`src/rtl/lm07_temp_reader_if.sv`:
```
// Bus between the LM07 reader and the sensor/display side: serial link plus display outputs.
// The master modport belongs to the reader; the slave modport is the sensor and display view.
interface lm07_temp_reader_if;
    logic       SIO;
    logic       CS;
    logic       SCK;
    logic [7:0] data;
    logic [1:0] disp;
    logic [6:0] disp_seg_LSB;
    logic [6:0] disp_seg_MSB;

    modport master (
        input  SIO,
        output CS,
        output SCK,
        output data,
        output disp,
        output disp_seg_LSB,
        output disp_seg_MSB
    );

    modport slave (
        output SIO,
        input  CS,
        input  SCK,
        input  data,
        input  disp,
        input  disp_seg_LSB,
        input  disp_seg_MSB
    );
endinterface

```
`src/rtl/lm07_temp_reader.sv`:
```
// SPI master that repeatedly reads 8-bit temperature frames from an LM07 sensor.
// The last complete frame is shown as two saturated decimal digits on a 7-segment display.
module lm07_temp_reader #(
    parameter int IDLE_CYC = 8,
    parameter int SCK_DIV  = 4,
    parameter int NBITS    = 8
) (
    input  logic                 RSTN,
    input  logic                 SYSCLK,
    lm07_temp_reader_if.master   bus
);

    localparam int IDLE_W = (IDLE_CYC > 1) ? $clog2(IDLE_CYC) : 1;
    localparam int PH_W   = (SCK_DIV  > 1) ? $clog2(SCK_DIV)  : 1;
    localparam int BIT_W  = (NBITS    > 1) ? $clog2(NBITS)    : 1;

    localparam logic [IDLE_W-1:0] IDLE_LAST = IDLE_W'(IDLE_CYC - 1);
    localparam logic [PH_W-1:0]   PH_RISE   = PH_W'(SCK_DIV / 2 - 1);
    localparam logic [PH_W-1:0]   PH_HIGH   = PH_W'(SCK_DIV / 2);
    localparam logic [PH_W-1:0]   PH_LAST   = PH_W'(SCK_DIV - 1);
    localparam logic [BIT_W-1:0]  BIT_LAST  = BIT_W'(NBITS - 1);

    typedef enum logic [1:0] {
        ST_IDLE,
        ST_SHIFT,
        ST_DONE
    } state_t;

    state_t            state;
    state_t            next_state;
    logic [IDLE_W-1:0] idle_cnt;
    logic [PH_W-1:0]   phase;
    logic [BIT_W-1:0]  bit_cnt;
    logic [7:0]        sr;
    logic [7:0]        data_reg;
    logic [1:0]        disp_reg;
    logic              idle_over;
    logic              frame_over;

    logic [7:0]        clamped;
    logic [3:0]        tens;
    logic [3:0]        units;

    assign idle_over  = (idle_cnt == IDLE_LAST);
    assign frame_over = (phase == PH_LAST) && (bit_cnt == BIT_LAST);

    always_ff @(posedge SYSCLK or negedge RSTN) begin
        if (!RSTN) begin
            state <= ST_IDLE;
        end else begin
            state <= next_state;
        end
    end

    always_comb begin
        next_state = state;
        case (state)
            ST_IDLE:  if (idle_over)  next_state = ST_SHIFT;
            ST_SHIFT: if (frame_over) next_state = ST_DONE;
            ST_DONE:  next_state = ST_IDLE;
            default:  next_state = ST_IDLE;
        endcase
    end

    // CS and SCK come straight from the state register, so both fall back to idle
    // levels in the same instant and CS can never move while SCK is high.
    always_comb begin
        bus.CS  = 1'b1;
        bus.SCK = 1'b0;
        if (state == ST_SHIFT) begin
            bus.CS  = 1'b0;
            bus.SCK = (phase >= PH_HIGH);
        end
    end

    always_ff @(posedge SYSCLK or negedge RSTN) begin
        if (!RSTN) begin
            idle_cnt <= '0;
            phase    <= '0;
            bit_cnt  <= '0;
        end else begin
            idle_cnt <= (state == ST_IDLE && !idle_over) ? idle_cnt + 1'b1 : '0;
            if (state == ST_SHIFT) begin
                phase <= (phase == PH_LAST) ? '0 : phase + 1'b1;
                if (phase == PH_LAST) begin
                    bit_cnt <= (bit_cnt == BIT_LAST) ? '0 : bit_cnt + 1'b1;
                end
            end else begin
                phase   <= '0;
                bit_cnt <= '0;
            end
        end
    end

    // SIO is sampled on the SYSCLK edge that raises SCK; the sensor changed it on the
    // previous SCK fall (or when CS dropped), so it has had half an SCK period to settle.
    // The frame is published on entry to DONE so it appears together with the CS rise.
    always_ff @(posedge SYSCLK or negedge RSTN) begin
        if (!RSTN) begin
            sr       <= '0;
            data_reg <= '0;
            disp_reg <= 2'b00;
        end else begin
            if (state == ST_SHIFT && phase == PH_RISE) begin
                sr <= {sr[6:0], bus.SIO};
            end
            if (state == ST_SHIFT && frame_over) begin
                data_reg <= sr;
                disp_reg <= 2'b11;
            end
        end
    end

    function automatic logic [6:0] seg7(input logic [3:0] digit);
        logic [6:0] seg;
        case (digit)
            4'd0:    seg = 7'h3F;
            4'd1:    seg = 7'h06;
            4'd2:    seg = 7'h5B;
            4'd3:    seg = 7'h4F;
            4'd4:    seg = 7'h66;
            4'd5:    seg = 7'h6D;
            4'd6:    seg = 7'h7D;
            4'd7:    seg = 7'h07;
            4'd8:    seg = 7'h7F;
            4'd9:    seg = 7'h6F;
            default: seg = 7'h00;
        endcase
        return seg;
    endfunction

    // Two digits can only show up to 99, so larger readings saturate there.
    always_comb begin
        clamped = (data_reg > 8'd99) ? 8'd99 : data_reg;
        tens    = 4'(clamped / 8'd10);
        units   = 4'(clamped % 8'd10);
    end

    assign bus.data         = data_reg;
    assign bus.disp         = disp_reg;
    assign bus.disp_seg_MSB = seg7(tens);
    assign bus.disp_seg_LSB = seg7(units);

endmodule

```
`src/flat_wrapper.sv`:
```
// flat-port wrapper written by rule: the top's interface ports become plain ports
module lm07_temp_reader_flat 
#(
    parameter int IDLE_CYC = 8,
    parameter int SCK_DIV  = 4,
    parameter int NBITS    = 8
)
  (RSTN, SYSCLK, bus_SIO, bus_CS, bus_SCK, bus_data, bus_disp, bus_disp_seg_LSB, bus_disp_seg_MSB);
  lm07_temp_reader_if bus_i ();
  input  logic RSTN;
  input  logic SYSCLK;
  input wire logic [$bits(bus_i.SIO)-1:0] bus_SIO;
  output wire logic [$bits(bus_i.CS)-1:0] bus_CS;
  output wire logic [$bits(bus_i.SCK)-1:0] bus_SCK;
  output wire logic [$bits(bus_i.data)-1:0] bus_data;
  output wire logic [$bits(bus_i.disp)-1:0] bus_disp;
  output wire logic [$bits(bus_i.disp_seg_LSB)-1:0] bus_disp_seg_LSB;
  output wire logic [$bits(bus_i.disp_seg_MSB)-1:0] bus_disp_seg_MSB;
  assign bus_i.SIO = bus_SIO;
  assign bus_CS = bus_i.CS;
  assign bus_SCK = bus_i.SCK;
  assign bus_data = bus_i.data;
  assign bus_disp = bus_i.disp;
  assign bus_disp_seg_LSB = bus_i.disp_seg_LSB;
  assign bus_disp_seg_MSB = bus_i.disp_seg_MSB;
  lm07_temp_reader #(.IDLE_CYC(IDLE_CYC), .SCK_DIV(SCK_DIV), .NBITS(NBITS)) u_core (.RSTN(RSTN), .SYSCLK(SYSCLK), .bus(bus_i));
endmodule
```
`config.mk`:
```
export PLATFORM = asap7
export DESIGN_NAME = lm07_temp_reader_flat
export DESIGN_NICKNAME = d
export VERILOG_FILES = /design/src/rtl/lm07_temp_reader_if.sv /design/src/rtl/lm07_temp_reader.sv /design/src/flat_wrapper.sv
export SDC_FILE = /design/constraint.sdc
export NUM_CORES = 1
export LEC_CHECK = 0
export BUFFER_PORTS_ARGS = -buffer_cell BUFx2_ASAP7_75t_R
export CORE_ASPECT_RATIO = 1.2
export CORE_MARGIN = 1
export CORE_UTILIZATION = 30
export CORNER = BC
export CTS_BUF_LIST = BUFx2_ASAP7_75t_R BUFx4_ASAP7_75t_R BUFx8_ASAP7_75t_R
export DETAILED_ROUTE_END_ITERATION = 10
export HOLD_SLACK_MARGIN = 15.0
export PLACE_DENSITY = 0.49
export SLEW_MARGIN = 20
export SYNTH_ARGS = -nofsm -noshare
export SYNTH_HDL_FRONTEND = slang
export SYNTH_SLANG_ARGS = --single-unit
```
`constraint.sdc`:
```
# times in ps, capacitances in fF
create_clock -name SYSCLK -period 256 [get_ports SYSCLK]
set_input_delay 12.8 -clock SYSCLK [delete_from_list [all_inputs] [get_ports SYSCLK]]
set_output_delay 12.8 -clock SYSCLK [all_outputs]
set_load 5 [all_outputs]
```
After elaboration in Yosys (flattened, before gate mapping)
Memories as Yosys holds them, arrays and structs flattened. Index checks and enable logic that the tools add are counted.

Output and inout port bits: 26. Memories: 2. Logic and storage cells: 43. Memory bits (read-only): 224. Register bits: 27. Bits of input ports: 3.

Memories: (no name shown) (depth 16, bits a word 7, read ports 1, clocked after memory_dff 0, wr ports 0, RTL line lm07_temp_reader.sv:116) `case (digit)`; (no name shown) (depth 16, bits a word 7, read ports 1, clocked after memory_dff 0, wr ports 0, RTL line lm07_temp_reader.sv:116).

Add/sub/neg operators: 3. Div/mod/pow operators: 2. $lt $le $gt $ge: 2. Muxes and demuxes: 12. Reductions and logical operators: 7. Equality and inequality tests: 8.

Operators with widths (count): 3-bit 2-to-1 mux (4); 8-bit by 4-bit divider with 8-bit output, second input constant (1); 8-bit by 7-bit > comparator with 1-bit output, second input constant (1); 8-bit by 4-bit modulo with 8-bit output, second input constant (1); 2-bit 2-to-1 mux (4); 8-bit 2-to-1 mux (1); 3-bit by 1-bit adder with 3-bit output, second input constant (2); 3-bit == test, second input constant (2); 2-bit by 1-bit == test with 1-bit output, second input constant (2); 1-bit logical AND (4); 2-bit by 1-bit inequality test with 1-bit output, second input constant (2); 2-bit case mux with 2 select lines (1); 2-bit by 1-bit adder with 2-bit output, second input constant (1); 2-bit == test, second input constant (1); 2-bit >= comparator, second input constant (1); 2-bit logical NOT (1); 1-bit 2-to-1 mux (2); 2-bit inequality test, second input constant (1); 2-bit AND reduction (1); 1-bit logical NOT (1).

Logic depth before layout (Yosys ltp)
Gate-level depths: netlist of run 1.

Depth in word-level cells: 4. Depth in mapped cells: 9.

Worst setup path after synthesis of run 1
OpenSTA, ideal clock, no wires.

Path kind: reg2out. From: register u_core.data_reg[2], in the netlist u_core.bus.data[2]. To: output bus_disp_seg_LSB[0]. Path buffers: 1. Arrival: 228.2 ps. Slack: 15.0 ps. Cell stages (with the launch flop): 9. Data required time: 243.2 ps. Path through: DFFASRHQNx1 INVx6 AND2x2 AO21x2 AO32x1 BUFx6f OR2x6 OR4x1 OA211x2.

Longest elaborated chain between the ends: 4.

RTL lines: start: declaration (RTL line lm07_temp_reader.sv:35) `logic [7:0] data_reg;`; start signal: assignment (RTL line lm07_temp_reader.sv:108) `data_reg <= sr;`; 8-bit by 7-bit > comparator with 1-bit output (RTL line lm07_temp_reader.sv:134) `clamped = (data_reg > 8'd99) ? 8'd99 : data_reg;`; 8-bit 2-to-1 mux (*) (RTL line lm07_temp_reader.sv:134); 8-bit by 4-bit modulo with 8-bit output (*) (RTL line lm07_temp_reader.sv:136) `units = 4'(clamped % 8'd10);`; memory read 16 x 7 bit (*); end: declaration (RTL line flat_wrapper.sv:17) `output wire logic [$bits(bus_i.disp_seg_LSB)-1:0] bus_disp_seg_LSB;`.

Mark *: on every way between the ends. The rest lies on a longest branch, timed or not.

Worst setup path after layout of run 1
From: register u_core.data_reg[6], in the netlist u_core.bus.data[6]. To: output bus_disp_seg_LSB[1].

Same word-level chain as after synthesis.

==> results of run 1 <==
cells in the mapped netlist (all sizes together):
cell type   n  share of area, %
AO32        1              0.42
OR3        10               3.2
XNOR2       3               1.8
OAI21       3               1.3
AND5        1              0.42
AND2       13               4.1
AO21       13               4.2
AOI21       9               3.8
OA22        2               1.1
AOI22       1              0.53
NAND2      28               8.9
AND4        4               1.5
OR2         8               2.9
NOR2        3              0.95
AND3       14               4.4
OR4         3               1.1
NOR3        1              0.58
AO221       2               1.2
INV        17               3.7
BUF        15               5.7
DFFASRHQN  27                37
TIEHI       1              0.16
XOR2        2               1.2
OA211       5               2.1
OA21       20               7.4
MAJ         1              0.48
metrics by stage:
stage / total power, W / TNS (ps) / setup slack [ps] / cells
final: 0.000322 / -220 / -23.2 / 364
after global routing: 0.000334 / -344 / -31.5 / 364
after CTS: 0.000322 / -242 / -25.0 / 361
after detailed placement: 0.000235 / 0 / 4.21 / 336
after global placement: 0.000235 / 0 / 5.42 / 336
after floorplan: 0.000215 / 0 / 15.0 / 233
per-layer routing:
metal	vias to the layer above	track usage, %
M7	-	0
M6	0	0
M5	0	1.08
M4	11	1.17
M3	63	10.4
M2	1117	10.2
M1	833	-
power by group through the flow:
stage	registers [W]	clock network (W)	logic, W
floorplan	0.000125	0	0.0000896
detailed placement	0.000128	0	0.000108
global placement	0.000128	0	0.000108
CTS	0.000123	0.0000691	0.000130
finish	0.000123	0.0000671	0.000132
global route	0.000124	0.0000729	0.000137
worst max-delay path by stage:
stage / endpoint / from
after floorplan: bus_disp_seg_LSB[0] / u_core.bus.data[2]
after global placement: bus_disp_seg_MSB[5] / u_core.bus.data[5]
after detailed placement: bus_disp_seg_MSB[5] / u_core.bus.data[5]
after CTS: bus_disp_seg_LSB[6] / u_core.bus.data[6]
after global routing: bus_disp_seg_LSB[1] / u_core.bus.data[6]
final: bus_disp_seg_LSB[1] / u_core.bus.data[6]
worst max-delay path, cell delays in order (launching register included):
cell         delay (ps)
DFFASRHQNx1          59
INVx2                15
AND5x1               29
AO21x1               14
OA21x2               23
BUFx6f               19
NOR2x2                8
OR3x1                19
OA211x2              26
BUFx6f               15
final cells by class:
| type | count | area [um^2] |
|---|---|---|
| Tap cell | 76 | 2.22 |
| Multi-Input combinational cell | 147 | 14.9 |
| Inverter | 17 | 1.02 |
| Timing Repair Buffer | 66 | 6.42 |
| Sequential cell | 27 | 10.2 |
| Clock buffer | 4 | 0.292 |
| Tie cell | 27 | 1.18 |
| Fill cell | 489 | 52.9 |
repair_timing:
| action | in CTS | in global routing |
|---|---|---|
| hold buffers | 6 | 0 |
| endpoints found under the hold margin | 28 | 0 |
| setup buffers | 15 | 3 |
| pin swaps | 20 | 14 |
| endpoints found under the setup margin | 14 | 14 |
| gates resized for setup | 41 | 3 |
cell families after synthesis:
kind of cell,Yosys count,share of synthesized area (%)
simple gates,85,28.0
compound gates,56,21.9
buf+inv,32,9.40
flops,27,37.1
xor+xnor,5,3.01
fa+ha+maj,1,0.475
other cells,1,0.158
==> metrics.md, run 1 <==
| Metric | Value |
|---|---|
| Status | `complete, but fails checks` |
| Failing checks | `negative setup slack` |
| CTS Sinks | `27` |
| Vias in the first global route | `1905` |
| Critical path capture point type | `primary output` |
| CTS tree | `built` |
| Class of the worst hold path | `in -> async` |
| Clk network pwr share | `20.8%` |
| Critical path required time | `243 ps` |
| Slew headroom | `73.3%` |
| 1st-iter DRT viols | `40` |
| PwrDens | `approximately 8900 nW/um^2` |
| Placement Cell Area | `32.8 um^2` |
| Slew Viols, Final | `0` |
| Remaining DRCs | `0` |
| Sw power | `0.000118 W` |
| Synth cell types | `36` |
| M4 wire length | `~30 um` |
| Clock Latency Late Sink | `38 ps` |
| Clock Root Buffer | `BUFx2` |
| Port bufs | `28` |
| Clk buf depth | `2` |
| Routed Antenna Nets | `0` |
| Clock skew | `4.24 ps` |
| Die height | `12.5 um` |
| Reg-to-reg critical path startpoint | `u_core.phase[0]` |
| Layout cell share with drive strength beyond 1 | `47.2%` |
| Drt total wl | `506 um` |
| Die Span X | `about 11 um` |
| Flop2flop setup slack | `49 ps` |
| Via count | `2024` |
| Final min period | `279 ps` |
| Num rows | `38` |
| Static Leak | `21.6 nW` |
| Fin crit share | `109%` |
| Overall Global Routing Usage | `4.74%` |
| Max Freq | `approximately 3.6 GHz` |
| IO Pins | `29` |
| Ant diodes | `0` |
| Hold Slack | `about 17 ps` |
| 1st-pass router iterations | `4` |
| First-pass GRT wire length | `850 um` |
| Top routing layer used | `M5` |
| RSZ-0062 raised after global routing | `yes` |
| Pin count of the biggest net entering global routing | `28` |
| Post-Syn Instances | `207` |
| Worst-Margin Slew | `approximately 86 ps` |
| Setup Crit Path Kind | `reg -> out` |
| Setup-failing EPs final | `14` |
| P_int | `0.000205 W` |
| Wire length on M2 | `201 um` |
| Reg-to-reg endpoint | `u_core.bus.data[0]` |
| Combinational share of power | `41.0%` |
| Crit path DAT | `between 200 and 300 ps` |
| Sequential share of the synthesized area | `37.1%` |
| Num CTS Buffers | `3` |
| Max Cap Violations | `0` |
| RD Place Congestion | `0.547` |
| Clock transition at path regs | `33 ps` |
| Post-route cell area | `36.3 um^2` |
| Routed WL per cell | `1.39 um` |
| Core Region | `89.2 um^2` |
| Htree depth | `1` |
| Final worst slack | `-23.2 ps` |
| Detailed Place HPWL | `387 um` |
| Final hold violation count | `0` |
| #FFs+latches synth | `27` |
| VDD IR max | `2140 uV` |
| Mean Syn Cell Area | `~0.13 um^2` |
| Reg2reg path depth | `5` |
| Total gr overflow | `0` |
| Layout Utilization | `40.7%` |
| Final net count | `292` |
| Sw Share | `36.5%` |
| Setup crit start kind | `flip-flop` |
| CP Max Fanout | `7` |
| Commonest non-fill, non-tap cell in the layout | `BUFx3` |
| M3 wire length | `265 um` |
| Syn Std Cell Area | `27.6 um^2` |
| Layout Area Growth over Synthesis | `31.3%` |
| DR vias/cell | `5.56` |
| Most frequent cells in the layout | `30 x BUFx3, 27 x NAND2x1, 27 x DFFASRHQNx1, 27 x TIEHIx1, 24 x BUFx2` |
| Warnings from Yosys | `1` |
| Initial Utilization | `31.0%` |
| Sequential share of power | `38.2%` |
| Die ar. | `around 130 um^2` |
Note: power is estimated with default switching activity, not from simulation.
==> run 2, diff against run 1 <==
--- a/config.mk
+++ b/config.mk
@@ -10,7 +10,7 @@
 export CORE_MARGIN = 1
 export CORE_UTILIZATION = 30
 export CORNER = BC
-export CTS_BUF_LIST = BUFx2_ASAP7_75t_R BUFx4_ASAP7_75t_R BUFx8_ASAP7_75t_R
+export CTS_BUF_LIST = BUFx16f_ASAP7_75t_R
 export DETAILED_ROUTE_END_ITERATION = 10
 export HOLD_SLACK_MARGIN = 15.0
 export PLACE_DENSITY = 0.49
==> constraint.sdc (replaced) <==
# times in ps, capacitances in fF
create_clock -name SYSCLK -period 310 [get_ports SYSCLK]
set_input_delay 15.5 -clock SYSCLK [delete_from_list [all_inputs] [get_ports SYSCLK]]
set_output_delay 15.5 -clock SYSCLK [all_outputs]
set_load 5 [all_outputs]
==> run 2 against run 1 <==
  * The flow now finishes without violations
  * First-iteration DRC count shrank 30%
  * Hold slack improved by 3.8 ps
  * Clock-buffer cell count decreased by 1
  * Via count decreased by 3.1%
  * Critical endpoint is now bus_disp_seg_LSB[0]
==> metrics.md, run 2 (same netlist as run 1, synthesis figures left out) <==
| Metric | Value |
|---|---|
| PwrDens | `9760 nW/um^2 (was 8890 nW/um^2)` |
| Remaining DRCs | `0 (unchanged)` |
| Layout cell share with drive strength beyond 1 | `40.2% (was 47.2%)` |
| Static Leak | `18.4 nW (was 21.6 nW)` |
| Flop2flop setup slack | `109 ps (was 49 ps)` |
| Reg-to-reg endpoint | `u_core.bus.data[0] (unchanged)` |
| Fin crit share | `97.5%` |
| First-pass GRT wire length | `801 um (was 850 um)` |
| CTS tree | `built (unchanged)` |
| Class of the worst hold path | `in -> async (unchanged)` |
| Setup Crit Path Kind | `reg -> out (unchanged)` |
| Detailed Place HPWL | `380 um (was 387 um)` |
| 1st-iter DRT viols | `28 (was 40)` |
| Final worst slack | `7.90 ps (was -23.2 ps)` |
| RSZ-0062 raised after global routing | `no (was yes)` |
| DR vias/cell | `5.82 (was 5.56)` |
| Core Region | `89.2 um^2 (unchanged)` |
| Routed WL per cell | `1.44 um (was 1.39 um)` |
| Final hold violation count | `0 (unchanged)` |
| CTS Sinks | `27 (unchanged)` |
| Max Freq | `3.31 GHz` |
| Crit path DAT | `287 ps (was 266 ps)` |
| Num CTS Buffers | `3 (unchanged)` |
| Fillers | `497 (was 489)` |
| Port bufs | `28 (unchanged)` |
| Max Cap Violations | `0 (unchanged)` |
| Setup crit start kind | `flip-flop (unchanged)` |
| CP Max Fanout | `7 (unchanged)` |
| VDD IR max | `3490 uV (was 2140 uV)` |
| Fin Setup TNS | `0 ps (was -220 ps)` |
| Critical path required time | `295 ps (was 243 ps)` |
| Worst-Margin Slew | `90.6 ps (was 85.6 ps)` |
| Post-route cell area | `33.5 um^2 (was 36.3 um^2)` |
| Slew headroom | `71.7% (was 73.3%)` |
| Final net count | `265 (was 292)` |
| Routed Antenna Nets | `0 (unchanged)` |
| Slew Viols, Final | `0 (unchanged)` |
| Drt total wl | `486 um (was 506 um)` |
| Overall Global Routing Usage | `4.53% (was 4.74%)` |
| Pin count of the biggest net entering global routing | `28 (unchanged)` |
| Clock Latency Late Sink | `29 ps (was 38 ps)` |
| 1st-pass router iterations | `3 (was 4)` |
| Die ar. | `135 um^2 (unchanged)` |
| Reg-to-reg critical path startpoint | `u_core.phase[0] (unchanged)` |
| Critical path capture point type | `primary output (unchanged)` |
| Placement Cell Area | `31.7 um^2 (was 32.8 um^2)` |
| Status | `finished, final reports clean (was complete, but fails checks)` |
| Clock skew | `1.85 ps (was 4.24 ps)` |
| Clock Root Buffer | `BUFx16f (was BUFx2)` |
| Vias in the first global route | `1816 (was 1905)` |
| Most frequent cells in the layout | `32 x BUFx2, 28 x NAND2x1, 27 x DFFASRHQNx1, 27 x TIEHIx1, 20 x OA21x2 (was 30 x BUFx3, 27 x NAND2x1, 27 x DFFASRHQNx1, 27 x TIEHIx1, 24 x BUFx2)` |
| Pre-CTS setup slack | `33.4 ps (was 4.21 ps)` |
| IO Pins | `29 (unchanged)` |
| Layout Area Growth over Synthesis | `21.3% (was 31.3%)` |
| Reg2reg path depth | `5 (unchanged)` |
| Setup-failing EPs final | `0 (was 14)` |
| Final min period | `between 300 and 400 ps` |
| Num rows | `38 (unchanged)` |
| Layout Utilization | `37.5% (was 40.7%)` |
| Die height | `12.5 um (unchanged)` |
| Die Span X | `10.8 um (unchanged)` |
| Ant diodes | `0 (unchanged)` |
| Commonest non-fill, non-tap cell in the layout | `BUFx2 (was BUFx3)` |
| Initial Utilization | `31.0% (unchanged)` |
| Total gr overflow | `0 (unchanged)` |
| Clock transition at path regs | `10 ps (was 33 ps)` |
| Via count | `1961 (was 2024)` |
| Htree depth | `1 (unchanged)` |
| RD Place Congestion | `0.544 (was 0.547)` |
| Clk buf depth | `2 (unchanged)` |
[run 2: changes by cell type in the layout (fill, tap and decap cells not counted), sizes merged]
| cell | previous run | this run |
|---|---|---|
| INV | 17 | 18 |
| BUF | 70 | 42 |
[run 2: layout make-up]
| cell class | instances | area, um^2 | share of cell area, % |
|---|---|---|---|
| sequential | 27 | 10.2 | 30.6 |
| tie | 27 | 1.18 | 3.53 |
| clock inverter | 1 | 0.0583 | 0.174 |
| clock buffer | 3 | 0.962 | 2.87 |
| timing repair buffer | 39 | 3.06 | 9.14 |
| tap | 76 | 2.22 | 6.62 |
| multi-input combinational | 147 | 14.8 | 44.1 |
| inverter | 17 | 1.02 | 3.05 |
[run 2: power by group]
part / switching [W] / internal [W] / total [W]
Combinational: 0.0000483 / 0.0000371 / 0.0000855
Sequential: 0.00000621 / 0.0000980 / 0.000104
Clock: 0.0000477 / 0.0000896 / 0.000137
Total: 0.000102 / 0.000225 / 0.000327
[run 2: how the worst max path moves through the flow]
stage / start / slack, ps / to / cells after the start
after floorplan: u_core.bus.data[2] / 66 / bus_disp_seg_LSB[0] / 8
after global placement: u_core.bus.data[5] / 35 / bus_disp_seg_LSB[0] / 8
after detailed placement: u_core.bus.data[5] / 33 / bus_disp_seg_MSB[3] / 8
after CTS: u_core.bus.data[5] / 1 / bus_disp_seg_MSB[3] / 8
after global routing: u_core.bus.data[6] / 3 / bus_disp_seg_LSB[0] / 8
final: u_core.bus.data[6] / 8 / bus_disp_seg_LSB[0] / 8
[run 2: stage by stage]
step / total power [W] / instances / hold slack [ps]
CTS: 0.000328 / 333 / 22.2
global placement: 0.000189 / 325 / 30.5
floorplan: 0.000177 / 233 / -1.40
global route: 0.000337 / 337 / 23.2
finish: 0.000327 / 337 / 20.4
detailed placement: 0.000189 / 325 / 30.7
[run 2: worst max-delay path, stage by stage, from the launching register on]
cell	delay, ps
DFFASRHQNx1	56
BUFx3	25
AND3x1	16
AO21x1	21
AO32x1	42
OR2x6	26
OR4x1	25
OA211x2	25
BUFx2	20
[run 2: layer usage]
metal / global-route usage, % / routed length [um] / vias up / part of all wire (%)
M1: - / - / 778 / -
M2: 9.72 / 191 / 1087 / 39
M3: 9.73 / 247 / 82 / 51
M4: 1.11 / 35 / 14 / 7.2
M5: 1.40 / 12 / 0 / 2.5
M6: 0 / 0 / 0 / 0
M7: 0 / 0 / - / 0
[run 2: repair_timing]
item	in CTS	in global routing
hold buffers	4	0
setup buffers	0	4
gates resized for setup	0	1
hold endpoints to repair	28	0
setup endpoints to repair	0	4
==> run 3, diff against run 2 <==
--- a/config.mk
+++ b/config.mk
@@ -14,6 +14,7 @@
 export DETAILED_ROUTE_END_ITERATION = 10
 export HOLD_SLACK_MARGIN = 15.0
 export PLACE_DENSITY = 0.49
+export SETUP_SLACK_MARGIN = 15.0
 export SLEW_MARGIN = 20
 export SYNTH_ARGS = -nofsm -noshare
 export SYNTH_HDL_FRONTEND = slang
==> run 3 against run 2 <==
  * Core utilization rose by 0.67 points
  * Sequential share of layout area fell by 0.54 points
  * Flip-flop and latch count did not move
  * Sequential power barely moved
  * Die area did not move
  * Highest routed layer unchanged
==> metrics.md, run 3 (same netlist as run 1, synthesis figures left out) <==
| Metric | Value |
|---|---|
| Routed Antenna Nets | `0 (unchanged)` |
| Htree depth | `1 (unchanged)` |
| Drt total wl | `496 um (was 486 um)` |
| Worst-Margin Slew | `89.0 ps (was 90.6 ps)` |
| Most frequent CP cell | `OA21x2` |
| Worst path slowest cell | `DFFASRHQNx1 (unchanged)` |
| Hold Slack | `20.8 ps (was 20.4 ps)` |
| Clock Root Buffer | `BUFx16f (unchanged)` |
| CP Max Fanout | `8 (was 7)` |
| Num CTS Buffers | `3 (unchanged)` |
| Setup-failing EPs final | `0 (unchanged)` |
| Die height | `12.5 um (unchanged)` |
| Ant diodes | `0 (unchanged)` |
| CTS Sinks | `27 (unchanged)` |
| Setup Crit Path Kind | `reg -> out (unchanged)` |
| First-pass GRT wire length | `817 um (was 801 um)` |
| Final net count | `271 (was 265)` |
| DR vias/cell | `5.78 (was 5.82)` |
| Commonest non-fill, non-tap cell in the layout | `BUFx2 (unchanged)` |
| Static Leak | `18.9 nW (was 18.4 nW)` |
| Fin crit share | `93.2% (was 97.5%)` |
| Critical path required time | `295 ps (about the same)` |
| Family with the most delay on the worst path | `compound AO/OA/AOI/OAI gates (unchanged)` |
| Setup crit start kind | `flip-flop (unchanged)` |
| Total gr overflow | `0 (unchanged)` |
| RSZ-0062 raised after global routing | `yes (was no)` |
| Clock Latency Late Sink | `29 ps (about the same)` |
| Crit path DAT | `273 ps (was 287 ps)` |
| Worst path depth | `9 (was 8)` |
| Layout cell share with drive strength beyond 1 | `41.9% (was 40.2%)` |
| Largest stage delay, worst path | `53 ps (was 56 ps)` |
| Overall Global Routing Usage | `4.62% (was 4.53%)` |
| Max Freq | `3.46 GHz (was 3.31 GHz)` |
| 1st-pass router iterations | `2 (was 3)` |
| Initial Utilization | `31.0% (unchanged)` |
| Vias in the first global route | `1852 (was 1816)` |
| Routed WL per cell | `1.45 um (was 1.44 um)` |
| Status | `finished, final reports clean (unchanged)` |
| Class of the worst hold path | `in -> async (unchanged)` |
| Clk buf depth | `2 (unchanged)` |
| Die Span X | `10.8 um (unchanged)` |
| PwrDens | `9680 nW/um^2 (was 9760 nW/um^2)` |
| IO Pins | `29 (unchanged)` |
| Fin Setup TNS | `0 ps (unchanged)` |
| Via count | `1984 (was 1961)` |
| Layout Area Growth over Synthesis | `23.4% (was 21.3%)` |
| Remaining DRCs | `0 (unchanged)` |
| Final hold violation count | `0 (unchanged)` |
| Die ar. | `135 um^2 (unchanged)` |
| Clock skew | `1.85 ps (about the same)` |
| Num rows | `38 (unchanged)` |
| Final min period | `289 ps (was 302 ps)` |
| Core Region | `89.2 um^2 (unchanged)` |
| RD Place Congestion | `0.544 (unchanged)` |
| Pin count of the biggest net entering global routing | `28 (unchanged)` |
| Most frequent cells in the layout | `32 x BUFx2, 28 x NAND2x1, 27 x DFFASRHQNx1, 27 x TIEHIx1, 20 x OA21x2 (unchanged)` |
| Max Cap Violations | `0 (unchanged)` |
| VDD IR max | `3490 uV (about the same)` |
| Port bufs | `28 (unchanged)` |
| Slew headroom | `72.2% (was 71.7%)` |
| Reg2reg path depth | `5 (unchanged)` |
| Critical path capture point type | `primary output (unchanged)` |
| Clock transition at path regs | `10 ps (about the same)` |
| 1st-iter DRT viols | `27 (was 28)` |
| Detailed Place HPWL | `380 um (unchanged)` |
| CTS tree | `built (unchanged)` |
| Slew Viols, Final | `0 (unchanged)` |
| CP Buf/Inv Count | `2 (unchanged)` |
| CP Cell Sequence | `BUFx3 -> AND3x1 -> OA21x2 -> NAND2x1 -> AO221x2 -> AO21x2 -> XNOR2x1 -> OA21x2 -> BUFx2 (was BUFx3 -> AND3x1 -> AO21x1 -> AO32x1 -> OR2x6 -> OR4x1 -> OA211x2 -> BUFx2)` |
==> run 3: cell count changes in the layout (fill, tap and decap cells not counted) <==
cell	change
AO32x1	-1
AO32x2	+1
BUFx3	+5
BUFx6f	+1
==> run 3: through the flow <==
stage               cell area, um^2  total power (W)  util (%)  std cells  worst slack [ps]
floorplan                      28.8         0.000177         -        233              66.3
global placement               31.7         0.000189      35.5        325              35.1
detailed placement             31.7         0.000189      35.5        325              33.4
CTS                            34.0         0.000332      38.1        342              17.5
global route                   34.1         0.000340      38.2        343              13.4
finish                         34.1         0.000330      38.2        343              21.2
==> run 3: area by class of cell <==
type	count	area, um^2
clock buffer	3	0.962
clock inverter	1	0.0583
fill	495	55.1
inverter	17	1.02
multi-input combinational	147	14.8
sequential	27	10.2
tap	76	2.22
tie	27	1.18
timing repair buffer	45	3.65
==> run 3: power by group <==
part	internal, W	total [W]	switching (W)	leakage, nW
Clock	0.0000896	0.000137	0.0000475	1.01
Sequential	0.0000980	0.000103	0.00000481	3.07
Combinational	0.0000395	0.0000900	0.0000505	14.8
==> run 3: worst register-to-register path, delay by kind of cell (launching register included) <==
family	cells	stage delay, ps
AO/OA/AOI/OAI	1	27
AND/OR/NAND/NOR	4	105
flip-flops	1	56
==> run 3: final timing paths <==
kind,end,from,slack (ps)
worst max-delay path,bus_disp_seg_MSB[3],u_core.bus.data[2],21
worst min-delay path,u_core.bit_cnt[0],RSTN,21
worst max register to register,u_core.bus.data[0],u_core.phase[0],109
worst min register to register,u_core.sr[7],u_core.sr[7],41
max in group asynchronous,u_core.sr[3],RSTN,269
min in group SYSCLK,u_core.sr[0],bus_SIO,23
==> run 3: metal layers <==
layer / track usage, % / up-vias / wire [um]
M1: - / 790 / -
M2: 9.86 / 1101 / 196
M3: 10.0 / 79 / 252
M4: 1.11 / 14 / 35
M5: 1.40 / 0 / 12
M6: 0 / 0 / 0
M7: 0 / - / 0
==> run 3: repair_timing <==
item,4_1_cts,5_1_grt
setup buffers,9,1
resized for setup,1,1
hold buffers,4,0
hold endpoints to repair,28,0
setup endpoints to repair,7,2
